`config.mk`:
```
export PLATFORM = ihp-sg13g2
export DESIGN_NAME = heart_bit_monitor
export DESIGN_NICKNAME = d
export VERILOG_FILES = /design/src/rtl/heart_bit_monitor.sv
export SDC_FILE = /design/constraint.sdc
export NUM_CORES = 1
export LEC_CHECK = 0
export ABC_CLOCK_PERIOD_IN_PS = 3350
export BUFFER_PORTS_ARGS = -buffer_cell sg13g2_buf_2
export CAP_MARGIN = 20
export CELL_PAD_IN_SITES_DETAIL_PLACEMENT = 1
export CELL_PAD_IN_SITES_GLOBAL_PLACEMENT = 2
export CORE_UTILIZATION = 45
export CTS_BUF_LIST = sg13g2_buf_8
export DETAILED_ROUTE_END_ITERATION = 6
export HOLD_SLACK_MARGIN = 0.12
export PLACE_DENSITY_LB_ADDON = 0.1
export SLEW_MARGIN = 10
export SYNTH_ARGS = -nofsm -noshare
export SYNTH_HDL_FRONTEND = slang
export SYNTH_SLANG_ARGS = --single-unit
```
`constraint.sdc`:
```
create_clock -name clk -period 3.35 [get_ports clk]
set_input_delay 0.335 -clock clk [delete_from_list [all_inputs] [get_ports clk]]
set_output_delay 0.335 -clock clk [all_outputs]
set_load 0.02 [all_outputs]
```
`src/rtl/heart_bit_monitor.sv`:
```
// heart_bit_monitor
//   Receiving end of a heart-bit link. Samples the incoming heart-bit square
//   wave, measures every half period (edge to edge, either polarity) in clk
//   cycles and checks it against Half_Period_Counts +/- Tolerance_Counts.
//   After Lock_Edges consecutive in-window measurements the monitor is
//   locked and drives alive. A locked heartbeat that drifts out of the window
//   or stops toggling sets the sticky fault flag.
//
//   Optional feature macro: HEART_MON_SYNC_EN
//     defined   : heart_bit_in passes through a 2-FF synchronizer before sync_q
//                 (use for inputs asynchronous to clk).
//     undefined : heart_bit_in is registered once into sync_q and must be
//                 synchronous to clk.
//
//   Ports
//     clk              in   system clock
//     rst              in   asynchronous active-high reset
//     enable           in   monitor enable, low forces IDLE
//     heart_bit_in     in   monitored heart-bit
//     fault_clr        in   synchronous clear of the sticky fault
//     alive            out  high while locked
//     fault            out  sticky loss-of-lock flag
//     meas_valid       out  one-cycle pulse per captured measurement
//     half_period_meas out  last captured edge-to-edge cycle count
module heart_bit_monitor #(
    parameter int Half_Period_Counts = 50_000_000,
    parameter int Tolerance_Counts   = 500_000,
    parameter int Lock_Edges         = 2,
    localparam int Max_Count         = Half_Period_Counts + Tolerance_Counts,
    localparam int Cnt_W             = $clog2(Max_Count + 2)
) (
    input  logic             clk,
    input  logic             rst,
    input  logic             enable,
    input  logic             heart_bit_in,
    input  logic             fault_clr,
    output logic             alive,
    output logic             fault,
    output logic             meas_valid,
    output logic [Cnt_W-1:0] half_period_meas
);

    // good_cnt is cleared on lock, so it only ever holds 0..Lock_Edges-1.
    localparam int GOOD_W = (Lock_Edges < 2) ? 1 : $clog2(Lock_Edges);

    localparam logic [Cnt_W-1:0]  CNT_MIN   = Cnt_W'(Half_Period_Counts - Tolerance_Counts);
    localparam logic [Cnt_W-1:0]  CNT_MAX   = Cnt_W'(Max_Count);
    localparam logic [Cnt_W-1:0]  CNT_SAT   = Cnt_W'(Max_Count + 1);
    localparam logic [GOOD_W-1:0] GOOD_LAST = GOOD_W'(Lock_Edges - 1);

    typedef enum logic [2:0] {
        S_IDLE,
        S_WAIT_EDGE,
        S_MEASURE,
        S_LOCKED,
        S_LOST
    } state_t;

    state_t            state_q, state_d;
    logic [Cnt_W-1:0]  cnt_q, cnt_d;
    logic [Cnt_W-1:0]  meas_q, meas_d;
    logic [GOOD_W-1:0] good_q, good_d;
    logic              alive_q, alive_d;
    logic              fault_q, fault_d;
    logic              mvld_q, mvld_d;
    logic              sync_q, sync_d;
    logic              sync_prev_q, sync_prev_d;

    logic              hb_edge;
    logic              in_window;
    logic              timeout;
    logic              fault_set;

`ifdef HEART_MON_SYNC_EN
    logic [1:0] meta_q, meta_d;

    always_comb begin
        meta_d = {meta_q[0], heart_bit_in};
        sync_d = meta_q[1];
    end

    always_ff @(posedge clk or posedge rst) begin
        if (rst) begin
            meta_q <= '0;
        end else begin
            meta_q <= meta_d;
        end
    end
`else
    always_comb sync_d = heart_bit_in;
`endif

    always_comb sync_prev_d = sync_q;

    // Either polarity of the heart-bit counts as an edge.
    assign hb_edge   = sync_q ^ sync_prev_q;
    assign in_window = (cnt_q >= CNT_MIN) && (cnt_q <= CNT_MAX);
    // cnt only reaches the saturation value when no edge arrived in time.
    assign timeout   = !hb_edge && (cnt_q == CNT_SAT);

    always_comb begin
        state_d   = state_q;
        cnt_d     = cnt_q;
        good_d    = good_q;
        meas_d    = meas_q;
        mvld_d    = 1'b0;
        fault_set = 1'b0;

        // The edge cycle loads 1, so the value seen on the next edge is the
        // number of cycles between the two edges.
        if (hb_edge) begin
            cnt_d = Cnt_W'(1);
        end else if (cnt_q != CNT_SAT) begin
            cnt_d = cnt_q + 1'b1;
        end

        case (state_q)
            S_IDLE: begin
                cnt_d  = '0;
                good_d = '0;
                state_d = S_WAIT_EDGE;
            end
            S_WAIT_EDGE: begin
                // The first edge only aligns the counter; nothing is measured.
                good_d = '0;
                if (hb_edge) begin
                    state_d = S_MEASURE;
                end
            end
            S_MEASURE: begin
                if (hb_edge) begin
                    meas_d = cnt_q;
                    mvld_d = 1'b1;
                    if (in_window) begin
                        if (good_q == GOOD_LAST) begin
                            good_d  = '0;
                            state_d = S_LOCKED;
                        end else begin
                            good_d = good_q + 1'b1;
                        end
                    end else begin
                        good_d = '0;
                    end
                end else if (timeout) begin
                    good_d  = '0;
                    state_d = S_WAIT_EDGE;
                end
            end
            S_LOCKED: begin
                if (hb_edge) begin
                    meas_d = cnt_q;
                    mvld_d = 1'b1;
                    if (!in_window) begin
                        fault_set = 1'b1;
                        state_d   = S_LOST;
                    end
                end else if (timeout) begin
                    fault_set = 1'b1;
                    state_d   = S_LOST;
                end
            end
            S_LOST: begin
                // This edge restarts timing; it is not measured.
                good_d = '0;
                if (hb_edge) begin
                    state_d = S_MEASURE;
                end
            end
            default: begin
                state_d = S_IDLE;
            end
        endcase

        // Disable overrides everything; fault and the last measurement stay.
        if (!enable) begin
            state_d   = S_IDLE;
            cnt_d     = '0;
            good_d    = '0;
            meas_d    = meas_q;
            mvld_d    = 1'b0;
            fault_set = 1'b0;
        end

        // Set wins over a simultaneous clear.
        if (fault_set) begin
            fault_d = 1'b1;
        end else if (fault_clr) begin
            fault_d = 1'b0;
        end else begin
            fault_d = fault_q;
        end

        alive_d = (state_d == S_LOCKED);
    end

    always_ff @(posedge clk or posedge rst) begin
        if (rst) begin
            state_q     <= S_IDLE;
            cnt_q       <= '0;
            good_q      <= '0;
            meas_q      <= '0;
            mvld_q      <= 1'b0;
            alive_q     <= 1'b0;
            fault_q     <= 1'b0;
            sync_q      <= 1'b0;
            sync_prev_q <= 1'b0;
        end else begin
            state_q     <= state_d;
            cnt_q       <= cnt_d;
            good_q      <= good_d;
            meas_q      <= meas_d;
            mvld_q      <= mvld_d;
            alive_q     <= alive_d;
            fault_q     <= fault_d;
            sync_q      <= sync_d;
            sync_prev_q <= sync_prev_d;
        end
    end

    assign alive            = alive_q;
    assign fault            = fault_q;
    assign meas_valid       = mvld_q;
    assign half_period_meas = meas_q;

endmodule

```
==> metrics.md, run 1 <==
| Metric | Value |
|---|---|
| Slew margin rel. | `84.38%` |
| Min Tclk post-route | `1701 ps` |
| Sinks on Clock Net | `61` |
| Worst Hold Class | `in -> reg` |
| Status | `finished with violations` |
| Sw frac | `15.26%` |
| Routability cong. | `0.4652` |
| PD cells | `273.4 nW/um^2` |
| DIE AREA | `20620 sq um` |
| Internal power | `1.398 mW` |
| Crit end category | `flop` |
| Sw Pwr | `0.2518 mW` |
| Comb power frac | `3.9%` |
| Port buffer count | `33` |
| Initial Util | `46.41%` |
| CP Cell Sequence | `nor4_2 -> nand4_1 -> nor4_2 -> or2_1 -> buf_1 -> o21ai_1` |
| Root Buffer | `buf_8` |
| Final Max Tran Viols | `0` |
| CP endpoint | `cnt_q[12]$_DFFE_PP0P_` |
| Vias/cell | `6.311` |
| Synth-to-layout area growth | `13.82%` |
| Fin Clk Skew | `2.399 ps` |
| # nets final | `329` |
| Largest net degree at the start of global routing | `17` |
| Antenna violations before repair | `0` |
| Failing checks | `max-fanout violations` |
| Total setup buffers inserted after CTS | `0` |
| H-tree levels | `4` |
| Lkg Pwr | `343.0 nW` |
| Critical path's most frequent cell | `nor4_2` |
| FF+latch count, synth | `61` |
| Clock network fraction of design power | `34.8%` |
| TritonCTS clock tree | `built` |
| Critical path type | `reg -> reg` |
| I/O pin cnt | `34` |
| Endpoints failing hold | `0` |
| Via count | `2051` |
| Routed wire length | `8674 um` |
| Post-DRT Antenna Nets | `0` |
| Layout cell share with drive strength beyond 1 | `18.77%` |
| Row cnt | `28` |
| # diodes | `0` |
| Global-route wire length before repair | `13950 um` |
| Hold_ws | `198.5 ps` |
| Post-DP HPWL | `6486 um` |
| Simple-gate area share of the yosys netlist | `20.01%` |
| Worst Reg-to-Reg Cells | `6` |
| CTS buffer count | `17` |
| Syn nets | `269` |
| Clock buffer depth | `2` |
| Maxcap violations | `0` |
| Initial drt markers | `111` |
| Worst r2r src | `cnt_q[13]$_DFFE_PP0P_` |
| Die Wd | `143.6 um` |
| FF-to-FF End | `cnt_q[12]$_DFFE_PP0P_` |
| Clock-pin slew on the worst setup and hold paths | `30 ps` |
| Total power | `1.651 mW` |
| Seq pwr share | `61.2%` |
| RSZ-0062 raised after global routing | `false` |
| Ys Warns | `1` |
| Core region area | `11430 sq um` |
| Mapped Area | `5305 sq um` |
| PostCTS Resize Cnt | `0` |
| Commonest non-fill, non-tap cell in the layout | `dfrbpq_1` |
| Die height | `143.6 um` |
| Register area share after synthesis | `56.33%` |
| Achievable frequency | `587.8 MHz` |
| R2r setup slk | `1650 ps` |
| Clk Latency, worst-skew pair | `220 ps` |
| XOR/XNOR Fraction of Synth Area | `6.566%` |
| Multiplexer share of the synthesized area | `9.610%` |
| Compound-cell area share of the yosys netlist | `4.582%` |
| Peak supply drop | `2.257 mV` |
| Pre-antenna DRT Iters | `4` |
| CP Launch Type | `flop` |
| Max-fanout violation count | `1` |
| Worst EP required | `3450 ps` |
| # setup viols final | `0` |
| Worst Path Max Fanout | `8` |
| Largest stage delay, worst path | `350 ps` |
| Final worst-path cycle share | `50.79%` |
| Post-synthesis cell type count | `36` |
| Top FF cell, synth | `dfrbpq_1` |
| Average cell area after synthesis | `20.10 sq um` |
| GRT Total Usage | `6.301%` |
| Setup TNS | `0 ps` |
| Critical path arrival | `1800 ps` |
| CP Launch Point | `cnt_q[13]$_DFFE_PP0P_` |
| Largest family of logic cells by synthesized area | `simple AND/OR/NAND/NOR gates` |
| Remaining global-route overflow | `0` |
| Worst-Margin Slew | `391.7 ps` |
| Tap cell count | `0` |
| # hold bufs at CTS | `0` |
| Critical-path top delay cell | `nor4_2` |
| Drt drc | `0` |
| Mapped Cells | `264` |
| Vias in the first global route | `2243` |
| Most frequent cells in the layout | `61 x dfrbpq_1, 33 x buf_2, 31 x nor2_1, 27 x mux2_1, 17 x buf_8` |
| Per-cell routed wire length | `26.69 um` |
per-layer routing:
layer	wire [um]	GRT usage, %	vias up
Metal3	3989	10.53	17
Metal4	68	0	0
Metal2	4616	15.17	942
Metal1	-	-	1092
Metal5	0	0	-
stage by stage:
stage / setup WS [ps] / util [%] / std cells / instance area [sq um]
3_3_place_gp: 1684 / 49.17 / 305 / 5621
2_1_floorplan: 1737 / - / 264 / 5305
4_1_cts: 1626 / 52.83 / 325 / 6038
3_5_place_dp: 1631 / 49.17 / 305 / 5621
6_report: 1649 / 52.83 / 325 / 6038
5_1_grt: 1461 / 52.83 / 325 / 6038
how the worst min path moves through the flow:
stage | startpoint | to | slack (ps) | cells past startpoint
after global placement | sync_prev_d$_DFF_PP0_ | sync_prev_q$_DFF_PP0_ | 230 | 0
after floorplan | sync_prev_d$_DFF_PP0_ | sync_prev_q$_DFF_PP0_ | 220 | 0
final | heart_bit_in | sync_prev_d$_DFF_PP0_ | 200 | 1
after detailed placement | sync_prev_d$_DFF_PP0_ | sync_prev_q$_DFF_PP0_ | 230 | 0
after global routing | heart_bit_in | sync_prev_d$_DFF_PP0_ | 170 | 1
after CTS | heart_bit_in | sync_prev_d$_DFF_PP0_ | 180 | 1
cells in the mapped netlist, drive strengths merged, types with 4 or more instances:
cell    number  share of area (%)
nand4        7                1.4
nand3        8                1.4
nor4         6                1.8
nor3         6                1.2
nand2       14                2.0
xor2        13                3.6
o21ai       10                1.7
and2         4               0.72
a21oi        8                1.4
buf          8                1.9
and3         5                1.2
mux2        28                9.6
and4         6                1.7
nor2        31                4.2
dfrbpq      61                 56
xnor2       11                3.0
inv         10                1.0
nand2b       8                1.4
or2          5               0.85
flip-flops by register name (all words and copies together), names as in the netlist:
register / count
meas_valid: 1
good_q: 1
half_period_meas: 26
state_q: 3
sync_prev_q: 1
cnt_q: 26
fault: 1
alive: 1
sync_prev_d: 1
layout make-up:
class / count / area [sq um]
repair buffers: 49 / 415.5
flip-flops and latches: 61 / 2988
fillers: 719 / 5392
multi-input cells: 185 / 2163
inverters: 10 / 54.43
clock inverters: 3 / 16.33
clock buffers: 17 / 401.0
power groups by stage:
stage | clock, mW | sequential (mW) | combinational [mW]
final | 0.575 | 1.01 | 0.0652
after global routing | 0.615 | 1.01 | 0.0724
after CTS | 0.589 | 1.01 | 0.0665
after detailed placement | 0 | 1.02 | 0.0663
after global placement | 0 | 1.02 | 0.0662
after floorplan | 0 | 1.02 | 0.0446
cells by family after synthesis:
family | Yosys count
AO/OA/AOI/OAI | 24
XOR/XNOR | 24
buffers and inverters | 18
flip-flops | 61
multiplexers | 28
AND/OR/NAND/NOR | 109
critical path, delay by kind of cell, from the launching register on:
kind                   cells  cell delay, ps
buffers and inverters      1             190
AND/OR/NAND/NOR            4            1040
flip-flops                 1             250
AO/OA/AOI/OAI              1              90
No activity file was read; power rests on OpenSTA's default activity.
==> run 2: changes to the inputs <==
- ABC_AREA: default -> 1
- ABC_CLOCK_PERIOD_IN_PS: 3350 -> 1400
- CORE_UTILIZATION: 45 -> 35
- clock period: 3.35 -> 1.4 ns (I/O delays scaled with it)
==> run 2 against run 1 <==
Against the previous run:
- the run ends with max-fanout violations, negative setup slack unresolved
- flip-flop and latch count stayed put
- via count grew 27%
- routed wire length up 35%
==> metrics.md, run 2 <==
| Metric | Value |
|---|---|
| Status | `finished with violations (unchanged)` |
| Failing checks | `max-fanout violations, negative setup slack (was max-fanout violations)` |
| Clock-pin slew on the worst setup and hold paths | `30 ps (about the same)` |
| Achievable frequency | `709.6 MHz (was 587.8 MHz)` |
| Final worst-path cycle share | `100.7% (was 50.79%)` |
| Peak supply drop | `11.35 mV (was 2.257 mV)` |
| Hold path start | `enable (was heart_bit_in)` |
| Pre-CTS WS | `-86.03 ps (was 1631 ps)` |
| Synth top cells by count | `61 x dfrbpq_1, 58 x nor2_1, 45 x inv_1 (was 61 x dfrbpq_1, 31 x nor2_1, 27 x mux2_1)` |
| Drt drc | `0 (unchanged)` |
| Initial drt markers | `101 (was 111)` |
| Clock buffer depth | `2 (unchanged)` |
| Die height | `156.7 um (was 143.6 um)` |
| Pre-antenna DRT Iters | `4 (unchanged)` |
| Ys Warns | `1 (unchanged)` |
| Fin Clk Skew | `3.987 ps (was 2.399 ps)` |
| Largest net degree at the start of global routing | `17 (unchanged)` |
| Post-synth top area share | `57.63% (was 56.33%)` |
| Row cnt | `31 (was 28)` |
| Worst EP required | `1500 ps (was 3450 ps)` |
| Endpoints failing hold | `0 (unchanged)` |
| Most frequent cells in the layout | `78 x buf_1, 50 x nor2_1, 49 x dfrbpq_1, 48 x buf_2, 40 x inv_1 (was 61 x dfrbpq_1, 33 x buf_2, 31 x nor2_1, 27 x mux2_1, 17 x buf_8)` |
| R2r setup slk | `-9 ps (was 1650 ps)` |
| Hold_ws | `134.9 ps (was 198.5 ps)` |
| Post-DP HPWL | `8516 um (was 6486 um)` |
| Port buffer count | `33 (unchanged)` |
| Die Wd | `156.7 um (was 143.6 um)` |
| Wire length on Metal4 | `123 um (was 68 um)` |
| Area of the multi-input gates | `2065 sq um (was 2163 sq um)` |
| Fillers | `1003 (was 719)` |
| Syn nets | `328 (was 269)` |
| Mapped Area | `5186 sq um (was 5305 sq um)` |
| Reg area | `3010 sq um (was 2988 sq um)` |
| Worst Path Max Fanout | `4 (was 8)` |
| Routed wire length | `11680 um (was 8674 um)` |
| I/O pin cnt | `34 (unchanged)` |
| CTS buffer count | `17 (unchanged)` |
| Core region area | `14230 sq um (was 11430 sq um)` |
| Commonest non-fill, non-tap cell in the layout | `buf_1 (was dfrbpq_1)` |
| TritonCTS clock tree | `built (unchanged)` |
| WP buf/inv | `3 (was 1)` |
| Hold Path Depth | `3 (was 1)` |
| Worst r2r src | `cnt_q[1]$_DFFE_PP0P_ (was cnt_q[13]$_DFFE_PP0P_)` |
| Routed wl Metal3 | `5378 um (was 3989 um)` |
| # setup viols final | `4 (was 0)` |
| Maxcap violations | `0 (unchanged)` |
| Critical path arrival | `1500 ps (was 1800 ps)` |
| Crit end category | `flop (unchanged)` |
| # diodes | `0 (unchanged)` |
| Post-layout util | `48.60% (was 52.83%)` |
| Sinks on Clock Net | `61 (unchanged)` |
| Top delay family on crit path | `simple AND/OR/NAND/NOR gates (unchanged)` |
| CP Launch Point | `cnt_q[1]$_DFFE_PP0P_ (was cnt_q[13]$_DFFE_PP0P_)` |
| Worst Hold Class | `in -> reg (unchanged)` |
| Metal2 WL | `6182 um (was 4616 um)` |
| H-tree levels | `4 (unchanged)` |
| Mapped Cells | `323 (was 264)` |
| Post-DRT Antenna Nets | `0 (unchanged)` |
| Average cell area after synthesis | `16.05 sq um (was 20.10 sq um)` |
| Setup TNS | `-21.82 ps (was 0 ps)` |
| Final Max Tran Viols | `0 (unchanged)` |
| Worst Reg-to-Reg Cells | `14 (was 6)` |
| Clk Latency, worst-skew pair | `220 ps (about the same)` |
| Max-fanout violation count | `1 (unchanged)` |
| Slew margin rel. | `89.18% (was 84.38%)` |
| Hold endpoint | `state_q[2]$_DFF_PP0_ (was sync_prev_d$_DFF_PP0_)` |
| PD cells | `697.3 nW/um^2 (was 273.4 nW/um^2)` |
| RSZ-0062 raised after global routing | `true (was false)` |
| Post-synthesis cell type count | `25 (was 36)` |
| Top FF cell, synth | `dfrbpq_1 (unchanged)` |
| CP Cell Sequence | `nand2_2 -> nor2_2 -> nand2_2 -> nor2b_2 -> nand3_1 -> nor3_2 -> buf_1 -> buf_1 -> nand2_1 -> nor2_2 -> nand2_1 -> inv_1 -> a21oi_1 -> o21ai_1 (was nor4_2 -> nand4_1 -> nor4_2 -> or2_1 -> buf_1 -> o21ai_1)` |
| CP Launch Type | `flop (unchanged)` |
| Vias in the first global route | `2926 (was 2243)` |
| Lkg Pwr | `449.7 nW (was 343.0 nW)` |
| Register area share after synthesis | `57.63% (was 56.33%)` |
| FF-to-FF End | `cnt_q[17]$_DFFE_PP0P_ (was cnt_q[12]$_DFFE_PP0P_)` |
| Largest stage delay, worst path | `190 ps (was 350 ps)` |
| Global-route wire length before repair | `18500 um (was 13950 um)` |
| Post-synth top area cell | `dfrbpq_1 (unchanged)` |
| Min Tclk post-route | `1409 ps (was 1701 ps)` |
| Antenna violations before repair | `0 (unchanged)` |
| Critical path type | `reg -> reg (unchanged)` |
| FF+latch count, synth | `61 (unchanged)` |
| Routability cong. | `0.4556 (was 0.4652)` |
| GRT Total Usage | `6.855% (was 6.301%)` |
| Worst setup margin | `-9.299 ps (was 1649 ps)` |
| Top cells by area, synth | `dfrbpq_1 58%, nor2_1 8.1%, nand2_1 5.3% (was dfrbpq_1 56%, mux2_1 9.2%, nor2_1 4.2%)` |
| Synth-to-layout area growth | `33.38% (was 13.82%)` |
| # nets final | `476 (was 329)` |
| DIE AREA | `24560 sq um (was 20620 sq um)` |
| Most common cell in the netlist | `dfrbpq_1 (unchanged)` |
| Via count | `2598 (was 2051)` |
| Tap cell count | `0 (unchanged)` |
| Vias/cell | `5.504 (was 6.311)` |
| Critical-path top delay cell | `dfrbpq_2 (was nor4_2)` |
| Worst-Margin Slew | `271.4 ps (was 391.7 ps)` |
| Initial Util | `36.44% (was 46.41%)` |
| Layout cell share with drive strength beyond 1 | `28.39% (was 18.77%)` |
| Root Buffer | `buf_8 (unchanged)` |
| Per-cell routed wire length | `24.75 um (was 26.69 um)` |
| Remaining global-route overflow | `0 (unchanged)` |
## run 2: worst reg2reg max path, delay by kind of cell (launching register included)
family | cells | stage delay [ps]
AND/OR/NAND/NOR | 9 | 680
buffers and inverters | 3 | 280
flip-flops | 1 | 190
AO/OA/AOI/OAI | 2 | 160
## run 2: cell type report
class                           count  share of cell area [%]
Clock buffer                       17                   5.797
Clock inverter                      3                  0.2361
Inverter                           45                   3.751
Multi-Input combinational cell    211                   29.85
Sequential cell                    61                   43.52
Timing Repair Buffer              135                   16.84
## run 2: through the flow
| step | area (sq um) | instances | power (mW) |
|---|---|---|---|
| after floorplan | 5187 | 323 | 3.140 |
| after global placement | 6031 | 425 | 3.427 |
| after detailed placement | 6031 | 425 | 3.431 |
| after CTS | 6706 | 473 | 4.870 |
| after global routing | 6916 | 472 | 5.031 |
| final | 6916 | 472 | 4.823 |
## run 2: worst max-delay path by stage
stage,to,slack (ps),depth (start not counted)
3_5_place_dp,cnt_q[23]$_DFFE_PP0P_,-90,12
2_1_floorplan,cnt_q[23]$_DFFE_PP0P_,-190,11
3_3_place_gp,alive$_DFF_PP0_,-20,12
5_1_grt,cnt_q[23]$_DFFE_PP0P_,-170,13
6_report,cnt_q[17]$_DFFE_PP0P_,-9,14
4_1_cts,cnt_q[23]$_DFFE_PP0P_,-60,13
## run 2: logic make-up after synthesis
logic type	share of synthesized area, %
DFF	57.63
muxes	3.184
buffers and inverters	5.703
AOI/OAI and AO/OA	6.473
xor gates and xnor gates	1.120
and+or+nand+nor	25.89
## run 2: report_power, final
part / total [mW] / switching (mW) / internal, mW
clock network: 1.41 / 0.526 / 0.887
registers: 2.80 / 0.0798 / 2.72
logic: 0.609 / 0.362 / 0.247
total: 4.82 / 0.968 / 3.85
## run 2: routing by layer
metal | part of all wire (%) | track usage [%] | vias to the layer above
Metal1 | - | - | 1401
Metal2 | 53 | 16.58 | 1182
Metal3 | 46 | 11.37 | 15
Metal4 | 1.1 | 0 | 0
Metal5 | 0 | 0 | -
## run 2: timing repair
item / in CTS / in global routing
setup buffers: 25 / 8
hold buffers: 3 / 0
pin swaps: 4 / 27
gates resized for setup: 7 / 58
endpoints found under the setup margin: 7 / 31
endpoints found under the hold margin: 5 / 0
